This run uses the ASAP7 PDK with modified .lib files. The gates' delay, capacitance and power values were changed, so the results differ from those of the original ASAP7. The other PDK files (.lef, .gds, wire RC) are unchanged.

--- config.mk ---
export PLATFORM = asap7
export DESIGN_NAME = umi_tx_arb_fifo
export DESIGN_NICKNAME = d
export VERILOG_FILES = /design/src/rtl/umi_tx_arb_fifo.sv
export SDC_FILE = /design/constraint.sdc
export NUM_CORES = 2
export LEC_CHECK = 0
export ABC_CLOCK_PERIOD_IN_PS = 350
export BC_NLDM_LIB_FILES = /design/modified/asap7sc7p5t_AO_RVT_FF_nldm_211120.lib /design/modified/asap7sc7p5t_INVBUF_RVT_FF_nldm_220122.lib /design/modified/asap7sc7p5t_OA_RVT_FF_nldm_211120.lib /design/modified/asap7sc7p5t_SIMPLE_RVT_FF_nldm_211120.lib /design/modified/asap7sc7p5t_SEQ_RVT_FF_nldm_220123.lib
export BUFFER_PORTS_ARGS = -buffer_cell BUFx2_ASAP7_75t_R
export CORE_ASPECT_RATIO = 2
export CORE_UTILIZATION = 55
export CORNER = BC
export CTS_CLUSTER_SIZE = 28
export DETAILED_ROUTE_END_ITERATION = 8
export GPL_TIMING_DRIVEN = 0
export PLACE_DENSITY = 0.78
export REMOVE_ABC_BUFFERS = 1
export SETUP_SLACK_MARGIN = 2.0
export SLEW_MARGIN = 20
export SYNTH_ARGS = -nofsm -noshare
export SYNTH_HDL_FRONTEND = slang
export SYNTH_SLANG_ARGS = --single-unit
--- constraint.sdc ---
# times in ps, capacitances in fF
create_clock -name clk -period 350 [get_ports clk]
set_input_delay 35 -clock clk [delete_from_list [all_inputs] [get_ports clk]]
set_output_delay 35 -clock clk [all_outputs]
set_load 1 [all_outputs]
--- src/rtl/umi_tx_arb_fifo.sv ---
// umi_tx_arb_fifo: N per-channel UMI request FIFOs merged onto one registered
// UMI output through a round-robin or fixed-priority arbiter.
module umi_tx_arb_fifo #(
    parameter int unsigned N     = 2,
    parameter int unsigned DEPTH = 4,
    parameter int unsigned DW    = 256,
    parameter int unsigned AW    = 64,
    parameter int unsigned CW    = 32,
    localparam int unsigned LW   = $clog2(DEPTH + 1)
) (
    input  logic            clk,
    input  logic            nreset,
    input  logic            arb_mode,
    input  logic [N-1:0]    in_valid,
    output logic [N-1:0]    in_ready,
    input  logic [N*CW-1:0] in_cmd,
    input  logic [N*AW-1:0] in_dstaddr,
    input  logic [N*AW-1:0] in_srcaddr,
    input  logic [N*DW-1:0] in_data,
    output logic            out_valid,
    input  logic            out_ready,
    output logic [CW-1:0]   out_cmd,
    output logic [AW-1:0]   out_dstaddr,
    output logic [AW-1:0]   out_srcaddr,
    output logic [DW-1:0]   out_data,
    output logic [N*LW-1:0] fifo_level
);

    localparam int unsigned PW = $clog2(DEPTH);
    localparam int unsigned GW = (N > 1) ? $clog2(N) : 1;
    localparam int unsigned BW = CW + 2 * AW + DW;

    logic [BW-1:0] mem      [N][DEPTH];
    logic [BW-1:0] in_beat  [N];
    logic [PW-1:0] wptr     [N];
    logic [PW-1:0] rptr     [N];
    logic [LW-1:0] level    [N];
    logic [N-1:0]  push;
    logic [N-1:0]  pop;
    logic [N-1:0]  nonempty;
    logic [GW-1:0] ptr;
    logic [GW-1:0] gnt;
    logic [GW-1:0] cand;
    logic          gnt_vld;
    logic          load;
    logic [BW-1:0] head;

    // Per-channel status; ready depends on FIFO state only, never on valid/out_ready.
    always_comb begin
        in_ready   = '0;
        nonempty   = '0;
        push       = '0;
        fifo_level = '0;
        for (int i = 0; i < N; i++) begin
            in_ready[i]             = (level[i] != LW'(DEPTH));
            nonempty[i]             = (level[i] != '0);
            push[i]                 = in_valid[i] & in_ready[i];
            fifo_level[i*LW +: LW]  = level[i];
            in_beat[i] = {in_cmd[i*CW +: CW], in_dstaddr[i*AW +: AW],
                          in_srcaddr[i*AW +: AW], in_data[i*DW +: DW]};
        end
    end

    // Arbiter: descending loops so the first channel in search order is assigned last.
    always_comb begin
        gnt     = '0;
        gnt_vld = 1'b0;
        cand    = '0;
        if (arb_mode || (N == 1)) begin
            for (int k = int'(N) - 1; k >= 0; k--) begin
                if (nonempty[k]) begin
                    gnt     = GW'(k);
                    gnt_vld = 1'b1;
                end
            end
        end else begin
            for (int k = int'(N); k >= 1; k--) begin
                cand = GW'((int'(ptr) + k) % int'(N));
                if (nonempty[cand]) begin
                    gnt     = cand;
                    gnt_vld = 1'b1;
                end
            end
        end
    end

    // Output register may take a new beat when empty or being drained this cycle.
    always_comb begin
        load = !out_valid || out_ready;
        pop  = '0;
        if (load && gnt_vld) begin
            pop[gnt] = 1'b1;
        end
        head = mem[gnt][rptr[gnt]];
    end

    // FIFO pointers and occupancy; a full FIFO never accepts, even when popping.
    always_ff @(posedge clk or negedge nreset) begin
        if (!nreset) begin
            for (int i = 0; i < N; i++) begin
                wptr[i]  <= '0;
                rptr[i]  <= '0;
                level[i] <= '0;
            end
        end else begin
            for (int i = 0; i < N; i++) begin
                if (push[i]) wptr[i] <= wptr[i] + PW'(1);
                if (pop[i])  rptr[i] <= rptr[i] + PW'(1);
                level[i] <= level[i] + LW'(push[i]) - LW'(pop[i]);
            end
        end
    end

    // FIFO storage; contents are qualified by level, so no reset is needed.
    always_ff @(posedge clk) begin
        for (int i = 0; i < N; i++) begin
            if (push[i]) mem[i][wptr[i]] <= in_beat[i];
        end
    end

    // Registered output stage and round-robin pointer (updated on every grant).
    always_ff @(posedge clk or negedge nreset) begin
        if (!nreset) begin
            out_valid   <= 1'b0;
            out_cmd     <= '0;
            out_dstaddr <= '0;
            out_srcaddr <= '0;
            out_data    <= '0;
            ptr         <= GW'(N - 1);
        end else if (load) begin
            if (gnt_vld) begin
                out_valid <= 1'b1;
                {out_cmd, out_dstaddr, out_srcaddr, out_data} <= head;
                ptr       <= gnt;
            end else begin
                out_valid <= 1'b0;
            end
        end
    end

endmodule

--- asap7_excerpts/config.mk ---
# Excerpt of asap7/config.mk
# A value set with ?= is a default, which the design's own settings replace.
export DONT_USE_CELLS          = *x1p*_ASAP7* *xp*_ASAP7*
export DONT_USE_CELLS          += SDF* ICG*
export IO_PLACER_H             ?= M4
export IO_PLACER_V             ?= M5
export PLACE_DENSITY ?= 0.60
export MIN_ROUTING_LAYER       ?= M2
export MIN_CLK_ROUTING_LAYER   ?= M4
export MAX_ROUTING_LAYER       ?= M7
--- asap7_excerpts/tech.lef ---
# Excerpt of asap7/lef/asap7_tech_1x_201209.lef
LAYER M2
  TYPE ROUTING ;
  DIRECTION HORIZONTAL ;
  WIDTH 0.018 ;
  PITCH 0.045 0.036 ;
END M2
LAYER M3
  TYPE ROUTING ;
  DIRECTION VERTICAL ;
  PITCH 0.036 ;
  WIDTH 0.018 ;
END M3
LAYER M4
  TYPE ROUTING ;
  DIRECTION HORIZONTAL ;
  PITCH 0.048 ;
  WIDTH 0.024 ;
END M4
LAYER M5
  TYPE ROUTING ;
  DIRECTION VERTICAL ;
  PITCH 0.048 ;
  WIDTH 0.024 ;
END M5
LAYER M6
  TYPE ROUTING ;
  DIRECTION HORIZONTAL ;
  PITCH 0.064 ;
  WIDTH 0.032 ;
END M6
LAYER M7
  TYPE ROUTING ;
  DIRECTION VERTICAL ;
  PITCH 0.064 ;
  WIDTH 0.032 ;
  TYPE ROUTING ;
  DIRECTION VERTICAL ;
END M7
# Excerpt of asap7/lef/asap7sc7p5t_28_R_1x_220121a.lef
SITE asap7sc7p5t
  CLASS CORE ;
  SIZE 0.054 BY 0.270 ;
END asap7sc7p5t
--- asap7_excerpts/setRC.tcl ---
# Excerpt of asap7/setRC.tcl
# Resistance in kohm and capacitance in fF, per um of wire. Final timing uses extracted values instead.
set_layer_rc -layer M2 -resistance 4.62311E-02 -capacitance 1.84542E-01
set_layer_rc -layer M3 -resistance 3.63251E-02 -capacitance 1.53955E-01
set_layer_rc -layer M4 -resistance 2.03083E-02 -capacitance 1.89434E-01
set_layer_rc -layer M5 -resistance 1.93005E-02 -capacitance 1.71593E-01
set_layer_rc -layer M6 -resistance 1.18619E-02 -capacitance 1.76146E-01
set_layer_rc -layer M7 -resistance 1.25311E-02 -capacitance 1.47030E-01
set_wire_rc -signal -resistance 3.23151E-02 -capacitance 1.73323E-01
set_wire_rc -clock -resistance 5.13971E-02 -capacitance 1.44549E-01
--- asap7_excerpts/modified/cells.lib ---
/* Modified .lib (not the original ASAP7 values) */
/* Excerpt of the modified library that the flow read. It holds, for a selection of cell families,
   the type with the most instances after synthesis. It also covers part of the worst setup path
   after synthesis. Delay tables are given for some arcs of that path, cut to the rows and columns
   near its slews and loads. Of an arc's conditions, only those that set its delay on the path are
   kept. The other tables are samples, cut to their first index points. Units and nominal
   conditions, the same in each file, are given once. Everything else is left out. */
/* /design/modified/asap7sc7p5t_AO_RVT_FF_nldm_211120.lib (modified) */
library (asap7sc7p5t_AO_RVT_FF_nldm_211120) {
  delay_model : table_lookup;
  capacitive_load_unit (1,ff);
  leakage_power_unit : "1pW";
  time_unit : "1ps";
  voltage_unit : "1V";
  nom_voltage : 0.77;
  lu_table_template (delay_template_7x7_x1) {
    variable_1 : input_net_transition;
    variable_2 : total_output_net_capacitance;
  }
  power_lut_template (power_template_7x7_x1) {
    variable_1 : input_transition_time;
    variable_2 : total_output_net_capacitance;
  }
  cell (AO21x1_ASAP7_75t_R) {
    area : 0.08748;
    leakage_power () {
      value : 121.382;
    }
    pin (Y) {
      direction : output;
      function : "(A1 * A2) + (B)";
      internal_power () {
        related_pin : "B";
        when : "(!A1 * !A2)";
        rise_power (power_template_7x7_x1) {
          index_1 ("5, 10");
          index_2 ("0.72, 1.44, 2.88");
          values ( \
            "0.173143, 0.181288, 0.188352", \
            "0.164829, 0.171532, 0.178843" \
          );
        }
      }
    }
    pin (A1) {
      direction : input;
      capacitance : 0.669609;
    }
    pin (A2) {
      direction : input;
      capacitance : 0.684907;
    }
    pin (B) {
      direction : input;
      capacitance : 0.68522;
    }
  }
  cell (AO32x1_ASAP7_75t_R) {
    area : 0.11664;
    pin (Y) {
      direction : output;
      function : "(A1 * A2 * A3) + (B1 * B2)";
      timing () {
        related_pin : "A2";
        timing_sense : positive_unate;
        timing_type : combinational;
        when : "(A1 * A3 * !B1 * !B2)";
        cell_rise (delay_template_7x7_x1) {
          index_1 ("40, 80");
          index_2 ("1.44, 2.88");
          values ( \
            "37.725, 44.339", \
            "43.9379, 50.6107" \
          );
        }
      }
    }
    pin (A1) {
      direction : input;
      capacitance : 0.600408;
    }
    pin (A2) {
      direction : input;
      capacitance : 0.507316;
    }
    pin (A3) {
      direction : input;
      capacitance : 0.558844;
    }
    pin (B1) {
      direction : input;
      capacitance : 0.524782;
    }
    pin (B2) {
      direction : input;
      capacitance : 0.478536;
    }
  }
}
/* /design/modified/asap7sc7p5t_INVBUF_RVT_FF_nldm_220122.lib (modified) */
library (asap7sc7p5t_INVBUF_RVT_FF_nldm_211120) {
  lu_table_template (delay_template_7x7_x1) {
    variable_1 : input_net_transition;
    variable_2 : total_output_net_capacitance;
  }
  cell (BUFx2_ASAP7_75t_R) {
    area : 0.0729;
    leakage_power () {
      value : 111.333;
    }
    pin (Y) {
      direction : output;
      function : "A";
    }
    pin (A) {
      direction : input;
      capacitance : 0.744384;
    }
  }
  cell (BUFx3_ASAP7_75t_R) {
    area : 0.08748;
    pin (Y) {
      direction : output;
      function : "A";
      timing () {
        related_pin : "A";
        timing_sense : positive_unate;
        timing_type : combinational;
        cell_fall (delay_template_7x7_x1) {
          index_1 ("10, 20, 40");
          index_2 ("2.88, 5.76, 11.52, 23.04");
          values ( \
            "20.021, 23.5435, 29.783, 41.5999", \
            "24.0257, 27.5548, 33.8109, 45.6183", \
            "30.1516, 33.8372, 40.2164, 52.0798" \
          );
        }
      }
    }
    pin (A) {
      direction : input;
      capacitance : 0.894632;
    }
  }
  cell (INVx1_ASAP7_75t_R) {
    area : 0.04374;
    leakage_power () {
      value : 70.1248;
    }
    pin (Y) {
      direction : output;
      function : "!A";
      timing () {
        related_pin : "A";
        timing_sense : negative_unate;
        timing_type : combinational;
        cell_rise (delay_template_7x7_x1) {
          index_1 ("5, 10");
          index_2 ("0.72, 1.44");
          values ( \
            "7.36173, 10.1609", \
            "9.45669, 12.5445" \
          );
        }
      }
    }
    pin (A) {
      direction : input;
      capacitance : 0.895668;
    }
  }
}
/* /design/modified/asap7sc7p5t_OA_RVT_FF_nldm_211120.lib (modified) */
library (asap7sc7p5t_OA_RVT_FF_nldm_211120) {
  lu_table_template (delay_template_7x7_x1) {
    variable_1 : input_net_transition;
    variable_2 : total_output_net_capacitance;
  }
  cell (OAI21x1_ASAP7_75t_R) {
    area : 0.11664;
    leakage_power () {
      value : 184.981;
    }
    pin (Y) {
      direction : output;
      function : "(!A1 * !A2) + (!B)";
      timing () {
        related_pin : "A1";
        timing_sense : negative_unate;
        timing_type : combinational;
        cell_rise (delay_template_7x7_x1) {
          index_1 ("5, 10");
          index_2 ("0.72, 1.44, 2.88");
          values ( \
            "7.92906, 9.92164, 13.7769", \
            "9.4947, 11.456, 15.323" \
          );
        }
      }
    }
    pin (A1) {
      direction : input;
      capacitance : 1.69772;
    }
    pin (A2) {
      direction : input;
      capacitance : 1.47812;
    }
    pin (B) {
      direction : input;
      capacitance : 1.88908;
    }
  }
}
/* /design/modified/asap7sc7p5t_SIMPLE_RVT_FF_nldm_211120.lib (modified) */
library (asap7sc7p5t_SIMPLE_RVT_FF_nldm_250407) {
  lu_table_template (delay_template_7x7) {
    variable_1 : input_net_transition;
    variable_2 : total_output_net_capacitance;
  }
  power_lut_template (power_template_7x7) {
    variable_1 : input_transition_time;
    variable_2 : total_output_net_capacitance;
  }
  cell (AND3x1_ASAP7_75t_R) {
    area : 0.08748;
    cell_leakage_power : 121.227;
    leakage_power () {
      value : 121.227;
    }
    pin (Y) {
      direction : output;
      function : "(A * B * C)";
      timing () {
        related_pin : "A";
        timing_sense : positive_unate;
        timing_type : combinational;
        cell_rise (delay_template_7x7) {
          index_1 ("5, 10, 20");
          index_2 ("0.72, 1.44, 2.88");
          values ( \
            "16.0344, 18.6404, 23.0903", \
            "17.3127, 19.9042, 24.3472", \
            "19.8466, 22.4517, 26.9087" \
          );
        }
      }
    }
    pin (A) {
      direction : input;
      capacitance : 0.783986;
    }
    pin (B) {
      direction : input;
      capacitance : 0.734936;
    }
    pin (C) {
      direction : input;
      capacitance : 0.7745;
    }
  }
  cell (FAx1_ASAP7_75t_R) {
    area : 0.20412;
    cell_leakage_power : 250.14;
    leakage_power () {
      value : 250.14;
    }
    pin (CON) {
      direction : output;
      function : "(!A * !B) + (!A * !CI) + (!B * !CI)";
      timing () {
        related_pin : "B";
        timing_sense : negative_unate;
        timing_type : combinational;
        when : "(!A * CI)";
        cell_rise (delay_template_7x7) {
          index_1 ("10, 20, 40");
          index_2 ("0.72, 1.44, 2.88");
          values ( \
            "26.7563, 33.14, 45.4988", \
            "31.5944, 37.977, 50.4248", \
            "40.1736, 47.7158, 60.6656" \
          );
        }
      }
    }
    pin (SN) {
      direction : output;
      function : "(A * B * !CI) + (A * !B * CI) + (!A * B * CI) + (!A * !B * !CI)";
    }
    pin (A) {
      direction : input;
      capacitance : 2.6154;
    }
    pin (B) {
      direction : input;
      capacitance : 2.86973;
    }
    pin (CI) {
      direction : input;
      capacitance : 2.11365;
    }
  }
  cell (NAND2x1_ASAP7_75t_R) {
    area : 0.08748;
    cell_leakage_power : 100.771;
    leakage_power () {
      value : 100.771;
    }
    pin (Y) {
      direction : output;
      function : "(!A) + (!B)";
    }
    pin (A) {
      direction : input;
      capacitance : 1.35951;
    }
    pin (B) {
      direction : input;
      capacitance : 1.36149;
    }
  }
  cell (NAND2x2_ASAP7_75t_R) {
    area : 0.1458;
    pin (Y) {
      direction : output;
      function : "(!A) + (!B)";
      timing () {
        related_pin : "B";
        timing_sense : negative_unate;
        timing_type : combinational;
        cell_fall (delay_template_7x7) {
          index_1 ("10, 20, 40");
          index_2 ("2.88, 5.76, 11.52, 23.04");
          values ( \
            "8.92465, 12.2338, 18.652, 31.402", \
            "11.0175, 15.2427, 21.9943, 34.7751", \
            "13.5492, 19.1623, 27.8582, 41.5092" \
          );
        }
      }
    }
    pin (A) {
      direction : input;
      capacitance : 2.64485;
    }
    pin (B) {
      direction : input;
      capacitance : 2.79942;
    }
  }
  cell (NOR2x1_ASAP7_75t_R) {
    area : 0.08748;
    cell_leakage_power : 69.2681;
    leakage_power () {
      value : 69.2681;
    }
    pin (Y) {
      direction : output;
      function : "(!A * !B)";
      timing () {
        related_pin : "A";
        timing_sense : negative_unate;
        timing_type : combinational;
        cell_rise (delay_template_7x7) {
          index_1 ("5, 10, 20");
          index_2 ("0.72, 1.44");
          values ( \
            "11.2577, 14.392", \
            "13.2798, 16.5141", \
            "15.8849, 19.7412" \
          );
        }
      }
      internal_power () {
        related_pin : "B";
        rise_power (power_template_7x7) {
          index_1 ("5, 10, 20");
          index_2 ("0.72, 1.44");
          values ( \
            "0.879993, 0.90033", \
            "0.857383, 0.874248", \
            "0.853387, 0.861944" \
          );
        }
      }
    }
    pin (A) {
      direction : input;
      capacitance : 1.52522;
    }
    pin (B) {
      direction : input;
      capacitance : 1.54587;
    }
  }
  cell (OR2x2_ASAP7_75t_R) {
    area : 0.08748;
    cell_leakage_power : 257.386;
    leakage_power () {
      value : 257.386;
    }
    pin (Y) {
      direction : output;
      function : "(A) + (B)";
    }
    pin (A) {
      direction : input;
      capacitance : 0.665978;
    }
    pin (B) {
      direction : input;
      capacitance : 0.663569;
    }
  }
  cell (OR3x1_ASAP7_75t_R) {
    area : 0.08748;
    pin (Y) {
      direction : output;
      function : "(A) + (B) + (C)";
      timing () {
        related_pin : "B";
        timing_sense : positive_unate;
        timing_type : combinational;
        cell_fall (delay_template_7x7) {
          index_1 ("10, 20, 40");
          index_2 ("0.72, 1.44, 2.88");
          values ( \
            "20.6803, 23.2893, 27.6274", \
            "22.9243, 25.5311, 29.8786", \
            "26.5073, 29.1998, 33.6897" \
          );
        }
      }
    }
    pin (A) {
      direction : input;
      capacitance : 0.758286;
    }
    pin (B) {
      direction : input;
      capacitance : 0.711297;
    }
    pin (C) {
      direction : input;
      capacitance : 0.749671;
    }
  }
  cell (TIEHIx1_ASAP7_75t_R) {
    area : 0.04374;
    cell_leakage_power : 1.47889;
    leakage_power () {
      value : 1.47889;
    }
    pin (H) {
      direction : output;
      function : "1";
    }
  }
  cell (XNOR2x2_ASAP7_75t_R) {
    area : 0.16038;
    cell_leakage_power : 273.226;
    leakage_power () {
      value : 273.226;
    }
    pin (Y) {
      direction : output;
      function : "(A * B) + (!A * !B)";
      timing () {
        related_pin : "B";
        timing_sense : non_unate;
        timing_type : combinational;
        cell_rise (delay_template_7x7) {
          index_1 ("5, 10, 20");
          index_2 ("1.44, 2.88, 5.76");
          values ( \
            "25.7561, 28.6429, 33.8017", \
            "27.62, 30.4979, 35.6629", \
            "30.9655, 33.8417, 39.0106" \
          );
        }
      }
    }
    pin (A) {
      direction : input;
      capacitance : 1.3528;
    }
    pin (B) {
      direction : input;
      capacitance : 1.26792;
    }
  }
}
/* /design/modified/asap7sc7p5t_SEQ_RVT_FF_nldm_220123.lib (modified) */
library (asap7sc7p5t_SEQ_RVT_FF_nldm_220123) {
  lu_table_template (delay_template_7x7) {
    variable_1 : input_net_transition;
    variable_2 : total_output_net_capacitance;
  }
  power_lut_template (passive_power_template_7x1) {
    variable_1 : input_transition_time;
  }
  cell (DFFASRHQNx1_ASAP7_75t_R) {
    area : 0.37908;
    pin (QN) {
      direction : output;
      function : "IQN";
      timing () {
        related_pin : "CLK";
        timing_sense : non_unate;
        timing_type : rising_edge;
        cell_rise (delay_template_7x7) {
          index_1 ("5, 10, 20");
          index_2 ("5.76, 11.52");
          values ( \
            "55.4236, 71.7219", \
            "56.9343, 73.2693", \
            "59.6179, 75.9468" \
          );
        }
      }
    }
    pin (CLK) {
      direction : input;
      capacitance : 0.714476;
    }
    pin (D) {
      direction : input;
      capacitance : 0.885269;
    }
    pin (RESETN) {
      direction : input;
      capacitance : 1.14013;
    }
    pin (SETN) {
      direction : input;
      capacitance : 1.65353;
    }
    ff (IQN,IQNN) {
      clear : "!SETN";
      clocked_on : "CLK";
      next_state : "!D";
      preset : "!RESETN";
    }
  }
  cell (DFFHQNx1_ASAP7_75t_R) {
    area : 0.2916;
    leakage_power () {
      value : 256.187;
    }
    pin (QN) {
      direction : output;
      function : "IQN";
    }
    pin (CLK) {
      direction : input;
      capacitance : 0.741254;
      internal_power () {
        when : "(!D * !QN)";
        fall_power (passive_power_template_7x1) {
          index_1 ("5, 10");
          values ( \
            "0.934321, 0.926779" \
          );
        }
      }
    }
    pin (D) {
      direction : input;
      capacitance : 0.882317;
    }
    ff (IQN,IQNN) {
      clocked_on : "CLK";
      next_state : "!D";
    }
  }
}
# results with the modified .lib
== The excerpt's cells in the synthesized netlist ==
{| class="wikitable"
|+ Cells by type
! cell type !! number !! total area (sq um)
|-
| AO21x1 || 4161 || 364.004
|-
| NOR2x1 || 3333 || 291.571
|-
| DFFHQNx1 || 3328 || 970.445
|-
| BUFx2 || 1148 || 83.689
|-
| INVx1 || 850 || 37.179
|-
| DFFASRHQNx1 || 432 || 163.763
|-
| AND3x1 || 428 || 37.441
|-
| NAND2x1 || 419 || 36.654
|-
| OAI21x1 || 418 || 48.756
|-
| OR2x2 || 418 || 36.567
|-
| AO32x1 || 416 || 48.522
|-
| BUFx3 || 223 || 19.508
|-
| XNOR2x2 || 12 || 1.925
|-
| OR3x1 || 4 || 0.350
|-
| FAx1 || 2 || 0.408
|-
| NAND2x2 || 1 || 0.146
|-
| TIEHIx1 || 1 || 0.044
|-
| types not in the excerpt (14) || 1798 || 215.201
|-
| total || 17392 || 2356.172
|}

== Slew, load and delay along the worst setup path after synthesis ==
OpenSTA, ideal clock, no wires.

* Path type: register -> register
* Launch clock arrival: 0.0 ps

{| class="wikitable"
|+ Arcs
! cell type !! timing arc !! edges !! slew at the input (ps) !! load capacitance (fF) !! cell delay (ps) !! arrival at the output (ps)
|-
| DFFASRHQNx1 || CLK->QN || rise->rise || 0.0 || 7.17 || 57.9 || 57.9
|-
| AO32x1 || A2->Y || rise->rise || 51.3 || 1.72 || 40.8 || 98.6
|-
| BUFx6f || A->Y || rise->rise || 23.6 || 11.48 || 26.7 || 125.4
|-
| NAND2x2 || B->Y || rise->fall || 19.8 || 9.88 || 20.0 || 145.4
|-
| BUFx3 || A->Y || fall->fall || 30.2 || 8.04 || 33.3 || 178.6
|-
| BUFx3 || A->Y || fall->fall || 22.1 || 7.25 || 29.8 || 208.5
|-
| BUFx2 || A->Y || fall->fall || 20.1 || 6.88 || 33.2 || 241.6
|-
| OR3x1 || B->Y || fall->fall || 26.2 || 2.87 || 31.0 || 272.7
|-
| FAx1 || B->CON || fall->rise || 19.8 || 1.27 || 36.3 || 309.0
|-
| XNOR2x2 || B->Y || rise->fall || 57.7 || 1.15 || 39.9 || 348.9
|-
| XNOR2x2 || B->Y || fall->rise || 11.1 || 0.89 || 26.9 || 375.8
|}

* Arrival: 375.8 ps
* Required time: 335.2 ps
* Setup slack: -40.6 ps

# results with the modified .lib
==> impl_results.md <==
* Setup crit start kind: flip-flop
* Pins Over Slew Limit at 0
* Commonest non-fill, non-tap cell in the layout: BUFx2
* Ant diodes at 0
* Hold WC Path Type: input pin to flip-flop
* H-Tree Depth at 4
* Final routed DRC violation total at 0
* Critical path's most frequent cell: BUFx24
* Core area at around 4300 sq um
* DRT Wirelength at 104,000 um
* CTS tree: built
* Clock Path Buffers at 4
* PortBufs at 1,262
* Total gr overflow at 0
* Achievable Freq at 1830 MHz
* RD Place Congestion at ~0.57
* Vias in the first global route at about 180k
* Antenna Nets Post-Route at 0
* Skew-Pair Late Insertion Delay at approximately 170 ps
* Final Hold Viols at 0
* #FFs+latches synth at 3,760
* Dpl ws at -378 ps
* Failing checks: setup timing
* Largest stage delay, worst path at 60 ps
* Die area at roughly 4600 sq um
* Final Cycle Share at 156%
* Num CTS Buffers at roughly 170
* Worst Path Required at about 500 ps
* R2R depth at 12
* Top cell type's share of synthesized area at between 40% and 50%
* Die Y at between 90 and 100 um
* Via density per instance at around 9
* Seq/Total Area, Yosys at 48.1%
* P_leak at just over 3000 nW
* Synth unique cells at 31
* Crit-path max FO at 37
* Chain of cells forming the critical path: INVx2 > OR3x2 > AND2x6 > BUFx3 > AND3x4 > BUFx24 > BUFx24 > BUFx24 > BUFx24 > BUFx16f > NOR2x1 > AO21x1
* Routed wire length per instance at slightly below 4 um
* Max Cap Viol at 0
* Final nets at 26,600
* Synth-to-Final Area Change at 39.1%
* PD cells at between 40,000 and 50,000 nW/um^2
* Post-detail-place hpwl at about 42,000 um
* Synth area leader: DFFHQNx1
* Largest net degree at the start of global routing at 70
* Initial Utilization at a little under three fifths
* Synth Flop Type: DFFHQNx1
* Clock slew at reported path FFs at 37 ps
* Share of cells above drive strength 1 at 42.8%
* First-pass GRT wire length at about 110,000 um
* Kind of end point of the critical path: flip-flop
* Post-synthesis area per instance at 0.135 sq um
* Critical path class: flip-flop to flip-flop
* Status: complete, but fails checks
* DRT Pass-1 Iters at 6
* Routed vias at 240,000
* Synth warn at 1
* Hold Path Depth at 8
* Worst Slack Setup Final at -196 ps
* RSZ-0062 raised after global routing: true
* I/O pins at between 1,000 and 1,500
* Area contributors post-synth: DFFHQNx1, AO21x1, NOR2x1
* Cells after synthesis at 17,400
* Total power at 0.138 W
* VDD IR max at ~17 mV
* Core Rows at around 340
* Die width at roughly 48 um
* Final Setup Violations at roughly 3,200
* Synth Cell Area at 2360 sq um
* Least-Margin Pin Slew at about 210 ps
* Asr flop ratio synth at about 11%
* Final core occ at between 70% and 80%
* Minimum clock period at 546 ps
* CTS Sinks at 3,760
* CP max stage cell: BUFx24
* GRT Total Usage at between 20 and 25%
* Relative slew slack at about a third
* WP data arrival at slightly below 700 ps
* Most frequent cells in the layout: BUFx2, AO21x1, DFFHQNx1
* Iter 0 DRT Violations at 8,647
* Clk_skew at 19.7 ps
* Clock root buffer: BUFx24
kinds of logic (layout without fill, tap and decap cells):
| group | Yosys count | after routing | synth area share [%] |
|---|---|---|---|
| other | 1 | 432 | 0.00186 |
| AO/OA/AOI/OAI | 6253 | 6254 | 26.3 |
| XOR/XNOR | 14 | 14 | 0.0953 |
| adder cells (fa/ha/maj) | 2 | 2 | 0.0173 |
| flip-flops | 3760 | 3760 | 48.1 |
| AND/OR/NAND/NOR | 5030 | 5044 | 18.7 |
| buffers and inverters | 2332 | 10400 | 6.74 |
cells in the mapped netlist (3+ instances only):
master / n
BUFx2: 1148
NOR2x1: 3333
DFFHQNx1: 3328
AND2x4: 3
OA21x2: 4
AO21x1: 4161
BUFx3: 223
XNOR2x2: 12
OAI21x1: 418
BUFx6f: 47
AND3x1: 428
AO32x1: 416
BUFx4f: 36
NAND2x1: 419
OR2x2: 418
OA211x2: 416
AO221x1: 416
AOI21x1: 420
BUFx12f: 28
INVx1: 850
AND2x2: 422
DFFASRHQNx1: 432
OR3x1: 4
worst max-delay path: cells and delay by family (launching register included):
kind	cells	cell delay, ps
buffers and inverters	7	240
flip-flops	1	54
AND/OR/NAND/NOR	4	113
AO/OA/AOI/OAI	1	27
metrics by stage:
step | cells | area [sq um] | setup TNS (ps) | hold slack (ps)
after floorplan | 16300 | 2250 | - | 9.47
after global placement | 18500 | 2370 | - | 47.6
after detailed placement | 19000 | 2540 | -428791 | 44.4
after CTS | 23700 | 3010 | -211516 | -136
after global routing | 26800 | 3280 | -287253 | -3.40
final | 26800 | 3280 | -291409 | 8.37
what timing repair did:
action                      CTS  global route
hold endpoints to repair   3689          1776
pin swaps                   243           110
gates cloned                259           105
setup endpoints to repair  3267          3284
setup buffers               226           299
hold buffers               3956          2624
state kept, by name, indices dropped and copies added, names as in the netlist:
name / count
fifo_level: 6
mem: 3328
out_data: 256
out_cmd: 32
out_valid: 1
ptr: 1
out_srcaddr: 64
out_dstaddr: 64
wptr: 4
rptr: 4
cell type report:
cell class                 instances  area (sq um)
clock buffer                     263          81.4
multi-input combinational      11300          1080
tap                              856          25.0
fill                           11000           990
tie                              432          18.9
sequential                      3760          1130
inverter                         850          37.4
timing repair buffer            9254           897
clock inverter                    26          4.69
power by group:
part / total, W / switching, W / internal [W]
logic: 0.0729 / 0.0322 / 0.0407
registers: 0.0486 / 0.00851 / 0.0401
clock network: 0.0164 / 0.00763 / 0.00876
total: 0.138 / 0.0484 / 0.0895
final timing paths:
path	startpoint	endpoint	slack (ps)
hold reg to reg	mem[0][1294]	out_data[46]	63
setup reg to reg	fifo_level[4]	mem[1][151]	-196
hold / removal	in_srcaddr[77]	mem[1][269]	8
setup / recovery	fifo_level[4]	mem[1][151]	-196
max in group asynchronous	nreset	out_data[44]	-176
min in group asynchronous	nreset	out_srcaddr[11]	37
metal layers:
metal	wire length [um]	vias to the layer above	part of all wire, %	GRT usage [%]
M5	9090	572	8.8	6.17
M1	-	75100	-	-
M4	22500	8467	22	9.87
M3	48300	37000	47	41.9
M7	190	-	0.18	0.0815
M6	454	72	0.44	0.0122
M2	23100	119000	22	42.1
Power figures use the tool's default switching activity.
